`config.mk`:
```
export PLATFORM = ihp-sg13g2
export DESIGN_NAME = afe_command_sequencer_flat
export DESIGN_NICKNAME = d
export VERILOG_FILES = /design/src/rtl/afe_config_pkg.sv /design/src/rtl/afe_command_sequencer_if.sv /design/src/rtl/afe_seq_counter.sv /design/src/rtl/afe_command_sequencer.sv /design/src/flat_wrapper.sv
export SDC_FILE = /design/constraint.sdc
export NUM_CORES = 1
export LEC_CHECK = 0
export BUFFER_PORTS_ARGS = -buffer_cell sg13g2_buf_2
export CAP_MARGIN = 15
export CORE_AREA = 20 20 142 145
export DETAILED_ROUTE_END_ITERATION = 8
export DIE_AREA = 0 0 162 165
export PLACE_DENSITY_LB_ADDON = 0.15
export SYNTH_ARGS = -nofsm -noshare
export SYNTH_HDL_FRONTEND = slang
export SYNTH_HIERARCHICAL = 1
export SYNTH_SLANG_ARGS = --single-unit
```
`constraint.sdc`:
```
create_clock -name clk -period 2.3 [get_ports clk]
set_clock_uncertainty 0.2 [all_clocks]
set_input_delay 0.46 -clock clk [delete_from_list [all_inputs] [get_ports clk]]
set_output_delay 0.46 -clock clk [all_outputs]
set_load 0.01 [all_outputs]
```
`src/rtl/afe_config_pkg.sv`:
```
// afe_config_pkg: opcodes, ROM word layout and sequencer states shared by the AFE configuration blocks
package afe_config_pkg;
  localparam logic [3:0] OP_SEND = 4'h0;
  localparam logic [3:0] OP_WAIT = 4'h1;
  localparam logic [3:0] OP_END = 4'hF;
  localparam int OPCODE_MSB = 23;
  localparam int OPCODE_LSB = 20;
  localparam int PAYLOAD_WIDTH = 20;
  typedef enum logic [3:0] {IDLE, FETCH, DECODE, START, WAIT_DONE, DELAY, NEXT, DONE, ERROR} state_t;
endpackage

```
`src/rtl/afe_command_sequencer_if.sv`:
```
// afe_command_sequencer_if: ROM read port plus serial-out transaction handshake
interface afe_command_sequencer_if #(parameter int ADDR_WIDTH = 8);
  import afe_config_pkg::*;
  logic [ADDR_WIDTH-1:0] rom_address;
  logic [OPCODE_MSB:0] rom_command;
  logic [PAYLOAD_WIDTH-1:0] afe_command;
  logic start_transaction;
  logic transaction_done;
  modport master(output rom_address, afe_command, start_transaction, input rom_command, transaction_done);
  modport slave(input rom_address, afe_command, start_transaction, output rom_command, transaction_done);
endinterface

```
`src/rtl/afe_seq_counter.sv`:
```
// afe_seq_counter: loadable down-counter that stops at zero and flags it
module afe_seq_counter #(parameter int WIDTH = 20) (
  input  logic             clk,
  input  logic             rst,
  input  logic             load,
  input  logic             en,
  input  logic [WIDTH-1:0] value,
  output logic             terminal
);
  logic [WIDTH-1:0] count;
  assign terminal = count == '0;
  always_ff @(posedge clk) begin
    if (rst) count <= '0;
    else if (load) count <= value;
    else if (en && !terminal) count <= count - 1'b1;
  end
endmodule

```
`src/rtl/afe_command_sequencer.sv`:
```
// afe_command_sequencer: walks the command ROM, issues SEND transactions, executes WAITs, flags END or faults
module afe_command_sequencer
  import afe_config_pkg::*;
#(
  parameter int ADDR_WIDTH = 8,
  parameter int ROM_LATENCY = 1,
  parameter int DONE_TIMEOUT = 4096
) (
  input  logic                     clk,
  input  logic                     reset,
  input  logic                     enable,
  afe_command_sequencer_if.master  bus,
  output logic                     command_transactions_done,
  output logic                     error,
  output logic                     busy
);
  localparam int TW = $clog2(DONE_TIMEOUT);
  localparam int LW = ROM_LATENCY > 1 ? $clog2(ROM_LATENCY) : 1;
  localparam logic [ADDR_WIDTH-1:0] LAST = {ADDR_WIDTH{1'b1}};
  state_t state, state_next;
  logic [LW-1:0] fetch_count;
  logic [3:0] opcode;
  logic [PAYLOAD_WIDTH-1:0] payload;
  logic last_fetch, delay_zero, timeout_zero;
  assign opcode = bus.rom_command[OPCODE_MSB:OPCODE_LSB];
  assign payload = bus.rom_command[PAYLOAD_WIDTH-1:0];
  assign last_fetch = fetch_count == LW'(ROM_LATENCY - 1);
  // Both counters stop at zero, so they are loaded with (length - 1) to span exactly length clocks
  afe_seq_counter #(.WIDTH(PAYLOAD_WIDTH)) delay_counter (
    .clk(clk), .rst(reset), .load(state == DECODE), .en(state == DELAY),
    .value(payload - 1'b1), .terminal(delay_zero)
  );
  afe_seq_counter #(.WIDTH(TW)) timeout_counter (
    .clk(clk), .rst(reset), .load(state == START), .en(state == WAIT_DONE),
    .value(TW'(DONE_TIMEOUT - 1)), .terminal(timeout_zero)
  );
  always_ff @(posedge clk) begin
    if (reset) state <= IDLE;
    else state <= state_next;
  end
  always_comb begin
    state_next = state;
    bus.start_transaction = 1'b0;
    command_transactions_done = 1'b0;
    error = 1'b0;
    busy = !(state inside {IDLE, DONE, ERROR});
    case (state)
      IDLE: state_next = enable ? FETCH : IDLE;
      FETCH: state_next = last_fetch ? DECODE : FETCH;
      DECODE: state_next = opcode == OP_SEND ? START :
                           opcode == OP_WAIT ? (payload == '0 ? NEXT : DELAY) :
                           opcode == OP_END ? DONE : ERROR;
      START: begin
        bus.start_transaction = 1'b1;
        state_next = WAIT_DONE;
      end
      WAIT_DONE: state_next = bus.transaction_done ? NEXT : timeout_zero ? ERROR : WAIT_DONE;
      DELAY: state_next = delay_zero ? NEXT : DELAY;
      NEXT: state_next = bus.rom_address == LAST ? ERROR : FETCH;
      DONE: command_transactions_done = 1'b1;
      ERROR: error = 1'b1;
      default: state_next = IDLE;
    endcase
  end
  always_ff @(posedge clk) begin
    if (reset) begin
      bus.rom_address <= '0;
      bus.afe_command <= '0;
      fetch_count <= '0;
    end else begin
      fetch_count <= (state == FETCH && !last_fetch) ? fetch_count + 1'b1 : '0;
      if (state == NEXT && bus.rom_address != LAST) bus.rom_address <= bus.rom_address + 1'b1;
      if (state == DECODE && opcode == OP_SEND) bus.afe_command <= payload;
    end
  end
endmodule

```
`src/flat_wrapper.sv`:
```
// flat-port wrapper written by rule: the top's interface ports become plain ports
module afe_command_sequencer_flat import afe_config_pkg::*;
#(
  parameter int ADDR_WIDTH = 8,
  parameter int ROM_LATENCY = 1,
  parameter int DONE_TIMEOUT = 4096
)
  (clk, reset, enable, command_transactions_done, error, busy, bus_rom_address, bus_afe_command, bus_start_transaction, bus_rom_command, bus_transaction_done);
  afe_command_sequencer_if #(.ADDR_WIDTH(ADDR_WIDTH)) bus_i ();
  input  logic clk;
  input  logic reset;
  input  logic enable;
  output logic command_transactions_done;
  output logic error;
  output logic busy;
  output wire logic [$bits(bus_i.rom_address)-1:0] bus_rom_address;
  output wire logic [$bits(bus_i.afe_command)-1:0] bus_afe_command;
  output wire logic [$bits(bus_i.start_transaction)-1:0] bus_start_transaction;
  input wire logic [$bits(bus_i.rom_command)-1:0] bus_rom_command;
  input wire logic [$bits(bus_i.transaction_done)-1:0] bus_transaction_done;
  assign bus_rom_address = bus_i.rom_address;
  assign bus_afe_command = bus_i.afe_command;
  assign bus_start_transaction = bus_i.start_transaction;
  assign bus_i.rom_command = bus_rom_command;
  assign bus_i.transaction_done = bus_transaction_done;
  afe_command_sequencer #(.ADDR_WIDTH(ADDR_WIDTH), .ROM_LATENCY(ROM_LATENCY), .DONE_TIMEOUT(DONE_TIMEOUT)) u_core (.clk(clk), .reset(reset), .enable(enable), .bus(bus_i), .command_transactions_done(command_transactions_done), .error(error), .busy(busy));
endmodule
```
==> results of run 1 <==
[through the flow]
step | utilization (%) | instances
after floorplan | - | 560
after global placement | 56.5 | 625
after detailed placement | 56.5 | 625
after CTS | 59.7 | 657
after global routing | 59.7 | 657
final | 59.7 | 657
[cell families after synthesis]
logic type,Yosys count
AOI/OAI and AO/OA,113
xor gates and xnor gates,30
buffers and inverters,50
DFF,65
muxes,1
other,4
and+or+nand+nor,223
[worst paths after layout]
| kind | start | to | depth (start not counted) |
|---|---|---|---|
| max | u_core/state[2] | bus_start_transaction | 4 |
| min | u_core/bus.afe_command[13] | u_core/bus.afe_command[13] | 2 |
| min reg2reg | u_core/bus.afe_command[13] | u_core/bus.afe_command[13] | 2 |
| max reg2reg | u_core/state[0] | u_core/delay_counter/count[13] | 7 |
[metal layers]
| metal | up-vias | wire [um] |
|---|---|---|
| Metal1 | 1986 | - |
| Metal2 | 1606 | 7460 |
| Metal3 | 62 | 5890 |
| Metal4 | 4 | 252 |
| Metal5 | - | 7 |
[report_power, final]
group / total, mW / switching, mW / internal, mW
logic: 0.265 / 0.167 / 0.0981
registers: 1.59 / 0.0209 / 1.57
clock network: 0.898 / 0.355 / 0.543
[critical path, stage by stage, from the launching register on]
cell and delay (ps):
dfrbpq_1 210, buf_1 140, nand2b_1 130, nor2_1 240, buf_2 160
[sequential cells by signal (all words and copies together) (netlist names)]
register	cells
u_core/bus.afe_command	20
u_core/delay_counter/count	20
u_core/timeout_counter/count	12
u_core/bus.rom_address	8
u_core/state	4
u_core/fetch_count	1
[cells in the final DEF, fill, tap and decap left out, drive strengths merged, types with 3 or more instances in the layout]
cell type / count
buf: 105
tiehi: 77
dfrbpq: 65
a21oi: 64
nand2: 55
nor2: 43
inv: 42
o21ai: 35
nor3: 23
xnor2: 22
nand2b: 19
nor4: 19
nand3: 13
nor2b: 11
and4: 9
or2: 8
xor2: 8
a221oi: 7
or3: 7
and2: 5
a22oi: 5
or4: 5
nand4: 3
[Yosys cell counts, drive strengths merged (5+ instances only)]
cell    count
a21oi      64
or2         8
nor4       19
or3         7
xor2        8
inv        27
a22oi       5
nand3      13
nand2b     19
o21ai      35
dfrbpq     65
and4        9
or4         5
nor3       23
buf        23
a221oi      7
and2        5
nand2      55
nor2       43
nor2b      11
xnor2      22
[cell type report]
class	count	area (um2)
Tie cell	78	566
Timing Repair Buffer	88	746
Multi-Input combinational cell	367	3660
Clock inverter	15	81.6
Fill cell	811	5920
Inverter	27	147
Clock buffer	17	392
Sequential cell	65	3180
==> results.cfg, run 1 <==
[pwr]
power_density_mw_per_mm2 = 314
p_leak_nw = 406
peakVddDrop_v = 0.00346
p_total_mw = 2.76

[logic_synthesis]
syn_area_mm2 = 0.00721
synth_comb_area_leader = simple AND/OR/NAND/NOR gates
syn-mean-instance-area_um2 = 14.8
synth_top_area_share_pct = 44.2
synth_seq_cells = 65
ys_top_cells_by_area = dfrbpq_1 44%, a21oi_1 8.1%, nand2_1 5.4%
ys_seq_area_share_pct = 44.2
synth_cells = 486
yosys.area_share.simple_pct = 29.5
synthXorXnorAreaFrac_pct = 6.04
synth_mux_area_share_pct = 0.252
ys_types = 35
synth_largest_area_cell = dfrbpq_1
ys.flop_type = dfrbpq_1
yosys_warnings = 6
synth_compound_gate_area_share_pct = 15.0

[sta]
hold_viol = 0
rsz0062_at_grt = false
slew_headroom_pct = 85.7
fanout_violations = 1
setup_viol = 0
min_period_ps = 1860
fin_crit_sh_pct = 80.7
setup_ws_ps = 444
slew_viol_final = 0
setup_tns_ps = 0
worstMarginPinSlew_ps = 359
hold_ws_ps = 97.9
max_freq_mhz = 539

[drt]
ant_nets = 0
vias_per_cell = 5.57
wire_per_inst_um = 20.7
num_vias = 3658
wl_um = 13600
drc_errors = 0
first_pass_iters = 6
drt_iter0_drc = 154

[grt]
grt_pass1_vias = 3706
grt_pass1_wl_um = 22200
grt.busiest_layer = Metal2
use_metal4_pct = 0
antenna_found_initial = 0
globalRoutemetal3Util_pct = 11.0
grt-ovfl-total = 0
use_metal2_pct = 19.0
grt_usage_pct = 7.24
grt_start_max_net_pins = 17

[clocking]
clockBufferDepth = 2
clk_latency_ps = 330
clk_pin_slew_ps = 30
numClockSinks = 65
numCtsBuffers = 17
cts_resized = 0
htree_levels = 4
cts_root_buf = buf_4
ctsHoldBuffers = 0
cts_setup_buffers = 0
cts_tree = done

[die]
ioPinCount = 60
dieArea_mm2 = 0.0267
die_y_um = 165
initial_core_util_pct = 49.1
rows = 32
taps = 0
core_area_mm2 = 0.0147
die_width_um = 162

[hold_path]
hold_class = flop to flop

[cells_and_area]
fin_nets = 672
stdcell_area_mm2 = 0.00877
drive_above_1_share_pct = 14.0
antennaDiodeCount = 0
syn_to_final_growth_pct = 21.7

[run_status]
status = complete, but fails checks
violations = fanout limit

[setup_path]
r2r_slack_ps = 470
worstPathArrival_ps = 1200
worstPathMaxFanout = 8
criticalPathCategory = flop to primary output
start_kind = flop
critPathRequiredTime_ps = 1640
critPathCaptureType = primary output

[placed_design]
port_buffers = 59
postPlaceCellArea_mm2 = 0.00830
pre_cts_ws_ps = 241
gp_congestion = 0.534
hpwlAfterDp_um = 10800

[flow_run]
cap_violations = 0
Note: power is estimated with default switching activity, not from simulation.
==> run 2: changes to the inputs <==
- ABC_AREA: default -> 1
- CORE_AREA: 20 20 142 145 -> 20 20 145 148
- DIE_AREA: 0 0 162 165 -> 0 0 165 168
- clock period: 2.3 -> 1.8 ns (I/O delays scaled with it)
==> results.cfg, run 2 <==
[run_status]
status = complete, but fails checks
violations = fanout limit, setup timing

[cells_and_area]
fin_cells = 815
fin_nets = 830
utilization_pct = 63.2
syn_to_final_growth_pct = 28.6
drive_above_1_share_pct = 18.3
top_regs = u_core/bus.afe_command (20), u_core/delay_counter/count (20), u_core/timeout_counter/count (12)
layout_commonest_cell = inv_1
final_cell_mix = 106 x inv_1, 88 x buf_1, 77 x tiehi
antennaDiodeCount = 0

[logic_synthesis]
syn-mean-instance-area_um2 = 13.4
synth_most_common_cell = inv_1
synth_seq_cells = 65
syn_area_mm2 = 0.00765
synth_largest_area_cell = dfrbpq_1
synth_cells = 572
ys_seq_area_share_pct = 41.6
ys_top_cells_by_area = dfrbpq_1 42%, a21oi_1 7.5%, o21ai_1 6.6%
yosys_warnings = 6
ys.flop_type = dfrbpq_1
ys_types = 33
synthTopCellsByCount = 92 x inv_1, 65 x dfrbpq_1, 63 x a21oi_1, 63 x nand2_1, 56 x o21ai_1
synth_top_area_share_pct = 41.6

[pwr]
p_total_mw = 3.83
power_density_mw_per_mm2 = 390
p_leak_nw = 401
peakVddDrop_v = 0.0146

[setup_path]
critPathCaptureType = flop
start_kind = flop
critPathRequiredTime_ps = 1800
criticalPathCategory = flop to flop
worstPathArrival_ps = 1950
worstPathMaxFanout = 6

[sta]
hold_ws_ps = 58.0
fanout_violations = 1
slew_viol_final = 0
worstMarginPinSlew_ps = 318
rsz0062_at_grt = true
max_freq_mhz = 514
setup_viol = 21
fin_crit_sh_pct = 108
setup_tns_ps = -2500
min_period_ps = 1950
setup_ws_ps = -146
slew_headroom_pct = 87.3
hold_viol = 0

[die]
initial_core_util_pct = 49.2
die_width_um = 165
core_area_mm2 = 0.0156
die_y_um = 168
rows = 33
dieArea_mm2 = 0.0277
ioPinCount = 60
taps = 0

[grt]
grt_start_max_net_pins = 17
grt_pass1_wl_um = 24900
grt-ovfl-total = 0
grt_pass1_vias = 4258
antenna_found_initial = 0
grt_usage_pct = 7.69

[drt]
wl_um = 15400
drt_iter0_drc = 178
vias_per_cell = 5.18
drc_errors = 0
ant_nets = 0
num_vias = 4222
first_pass_iters = 4
wire_per_inst_um = 18.9

[clocking]
clk_pin_slew_ps = 30
cts_root_buf = buf_4
clockBufferDepth = 2
numClockSinks = 65
clk_latency_ps = 330
cts_tree = done
htree_levels = 4
numCtsBuffers = 17

[hold_path]
hold_class = input port to flop

[placed_design]
hpwlAfterDp_um = 12000
dp_cells = 768
gp_congestion = 0.466
port_buffers = 59

[flow_run]
cap_violations = 0
-- run 2: layer usage --
| metal | vias up | global-route usage [%] | wire, um |
|---|---|---|---|
| Metal5 | - | 0 | 0 |
| Metal2 | 1822 | 20.2 | 8650 |
| Metal3 | 107 | 11.4 | 6040 |
| Metal1 | 2293 | - | - |
| Metal4 | 0 | 0.0964 | 719 |
-- run 2: worst paths after layout --
| path | depth (start not counted) | slack (ps) | start | to |
|---|---|---|---|---|
| worst max-delay path | 12 | -150 | u_core/delay_counter/count[0] | u_core/delay_counter/count[18] |
| worst max register to register | 12 | -150 | u_core/delay_counter/count[0] | u_core/delay_counter/count[18] |
| worst min register to register | 2 | 90 | u_core/bus.afe_command[16] | u_core/bus.afe_command[16] |
| worst min-delay path | 3 | 60 | bus_rom_command[14] | u_core/bus.afe_command[14] |
-- run 2: logic make-up after synthesis --
kind of cell / count (synthesis) / share of synthesized area [%]
xor gates and xnor gates: 21 / 3.98
DFF: 65 / 41.6
and+or+nand+nor: 229 / 26.4
buffers and inverters: 118 / 10.6
AOI/OAI and AO/OA: 135 / 17.1
other: 4 / 0.379
-- run 2: final cells by class --
class                           count  area (um2)
Clock buffer                       17         392
Clock inverter                     15        81.6
Fill cell                         868        5720
Inverter                           95         535
Multi-Input combinational cell    385        3690
Sequential cell                    65        3190
Tie cell                           78         566
Timing Repair Buffer              160        1390
-- run 2: timing repair --
action                                  CTS  global route
setup buffers                             4            11
pin swaps                                 3            24
resized for setup                         3            24
hold buffers                              0             0
endpoints found under the setup margin   21            34
-- run 2: through the flow --
stage	cell area (um2)	worst slack, ps
after floorplan	8210	-236
after global placement	9110	-139
after detailed placement	9110	-154
after CTS	9620	-135
after global routing	9840	-323
final	9840	-146
-- run 2: worst max-delay path: stages, from the launching register on --
cell and delay (ps):
dfrbpq_2 180, nor2_2 70, nand4_1 160, nor3_2 120, nand4_1 190, nor2_2 110
nand3_1 110, nor3_2 100, nand3_1 120, nand2_2 110, buf_4 140, nand3_1 110
a21oi_2 90
-- run 2: where the power goes --
part           switching (mW)  internal [mW]
sequential             0.0196           2.01
combinational           0.380          0.290
clock                   0.444          0.694
total                   0.843           2.99
==> run 3: changes to the inputs <==
- BUFFER_PORTS_ARGS: -buffer_cell sg13g2_buf_2 -> default
- CELL_PAD_IN_SITES_DETAIL_PLACEMENT: default -> 1
- CELL_PAD_IN_SITES_GLOBAL_PLACEMENT: default -> 1
- CORE_AREA: 20 20 145 148 -> 20 20 146 149
- DIE_AREA: 0 0 165 168 -> 0 0 166 169
- DONT_BUFFER_PORTS: default -> 1
==> results.cfg, run 3 (synthesized netlist as in run 2, its figures left out) <==
[hold_path]
min_from = reset
hold_class = input port to flop

[setup_path]
r2r_slack_ps = -130
reg2reg_from = u_core/delay_counter/count[0]
crit_top_cell = nand3_1
worst_path_dominant_cell_family = simple AND/OR/NAND/NOR gates
critPathSlowestCell = dfrbpq_2
worstPathMaxFanout = 8
critPathBufInv = 3
criticalPathCategory = flop to flop
critPathRequiredTime_ps = 1810
start_kind = flop
worstPathArrival_ps = 1940
max_stage_delay_ps = 190
cp-startpoint = u_core/delay_counter/count[0]
path_cells = nor2_2, nand4_1, buf_4, nor3_2, nand4_1, nor2_2, nand3_1, nor3_2, nand3_1, nand2_2, buf_2, buf_8, nand3_1, a21oi_2
critPathCaptureType = flop

[drt]
drt_iter0_drc = 184
vias_per_cell = 5.59
first_pass_iters = 4
num_vias = 4279
ant_nets = 0
wl_um = 18400
wire_per_inst_um = 24.0
drc_errors = 0

[sta]
min_period_ps = 1930
slew_headroom_pct = 85.6
slew_viol_final = 0
worstMarginPinSlew_ps = 361
setup_ws_ps = -128
setup_viol = 21
fanout_violations = 1
hold_viol = 33
fin_crit_sh_pct = 107
max_freq_mhz = 519
rsz0062_at_grt = true
hold_ws_ps = -117

[clocking]
cts_root_buf = buf_4
cts_tree = done
numClockSinks = 65
clk_pin_slew_ps = 30
clockBufferDepth = 2
clk_latency_ps = 330
htree_levels = 4
numCtsBuffers = 17

[pwr]
clock_power_share_pct = 29.9
power_frac_comb_pct = 17.8
seqPwrFrac_pct = 52.2
switching_power_mw = 0.881
sw_frac_of_total_pct = 22.7
p_total_mw = 3.89
p_int_mw = 3.01
peakVddDrop_v = 0.0106
power_density_mw_per_mm2 = 405
p_leak_nw = 339

[grt]
grt_usage_pct = 8.87
grt_pass1_wl_um = 28600
antenna_found_initial = 0
grt-ovfl-total = 0
grt_pass1_vias = 4294
grt_start_max_net_pins = 42

[placed_design]
hpwlAfterDp_um = 13100
gp_congestion = 0.536
port_buffers = 0
dp_cells = 690
postPlaceCellArea_mm2 = 0.00845

[run_status]
violations = hold timing, fanout limit, setup timing
status = complete, but fails checks

[die]
core_area_mm2 = 0.0157
die_width_um = 166
taps = 0
dieArea_mm2 = 0.0281
ioPinCount = 60
die_y_um = 169
rows = 33
initial_core_util_pct = 48.8

[cells_and_area]
layout_commonest_cell = inv_1
antennaDiodeCount = 0
drive_above_1_share_pct = 12.7
final_cell_mix = 106 x inv_1, 77 x tiehi, 66 x buf_1
stdcell_area_mm2 = 0.00959
syn_to_final_growth_pct = 25.3
fin_nets = 781
top_regs = u_core/bus.afe_command (20), u_core/delay_counter/count (20), u_core/timeout_counter/count (12)
fin_cells = 766
utilization_pct = 61.1

[flow_run]
cap_violations = 0
==> run 3: cell count changes in the layout (fill, tap and decap cells not counted), sizes merged <==
cell	before	now
buf	177	101
dlygate4sd3	0	27
==> run 3: power by group through the flow <==
stage	clock [mW]	combinational [mW]	sequential [mW]
2_1_floorplan	0	0.430	2.04
5_1_grt	1.26	0.772	2.03
3_3_place_gp	0	0.565	2.05
4_1_cts	1.18	0.643	2.03
3_5_place_dp	0	0.590	2.05
6_report	1.16	0.693	2.03
==> run 3: worst reg2reg max path: cells and delay by family (launching register included) <==
family	cells	stage delay (ps)
AO/OA/AOI/OAI	1	70
buffers and inverters	3	290
flip-flops	1	190
AND/OR/NAND/NOR	10	1080
==> run 3: path summary, 6_finish.rpt <==
check,to,cells after the start
worst max register to register,u_core/delay_counter/count[0],14
worst min-delay path,u_core/delay_counter/count[3],1
worst max-delay path,u_core/delay_counter/count[0],14
worst min register to register,u_core/delay_counter/count[19],2
==> run 3: final cells by class <==
class                   count  area, um2
repair buffers            111       1150
inverters                  95        524
clock inverters            15       81.6
flip-flops and latches     65       3200
tie cells                  78        566
clock buffers              17        392
fillers                  1161       6100
multi-input cells         385       3680
==> run 3: layer usage <==
metal   routed length (um)  global-route usage [%]
Metal2               10700                    25.2
Metal3                6880                    11.8
Metal4                 823                   0.245
Metal5                   0                       0
==> run 3: through the flow <==
step	TNS [ps]	hold slack (ps)	setup slack (ps)
final	-2280	-117	-128
after CTS	-1360	-108	-87.5
after detailed placement	-1660	96.1	-169
after global routing	-5840	-141	-311
after global placement	-589	96.7	-108
after floorplan	-4260	83.3	-236
==> run 3: timing repair <==
| action | in CTS | in global routing |
|---|---|---|
| setup buffers | 6 | 13 |
| endpoints found under the hold margin | 55 | 33 |
| endpoints found under the setup margin | 21 | 37 |
| resized for setup | 2 | 22 |
| pin swaps | 3 | 13 |
| hold buffers | 26 | 2 |
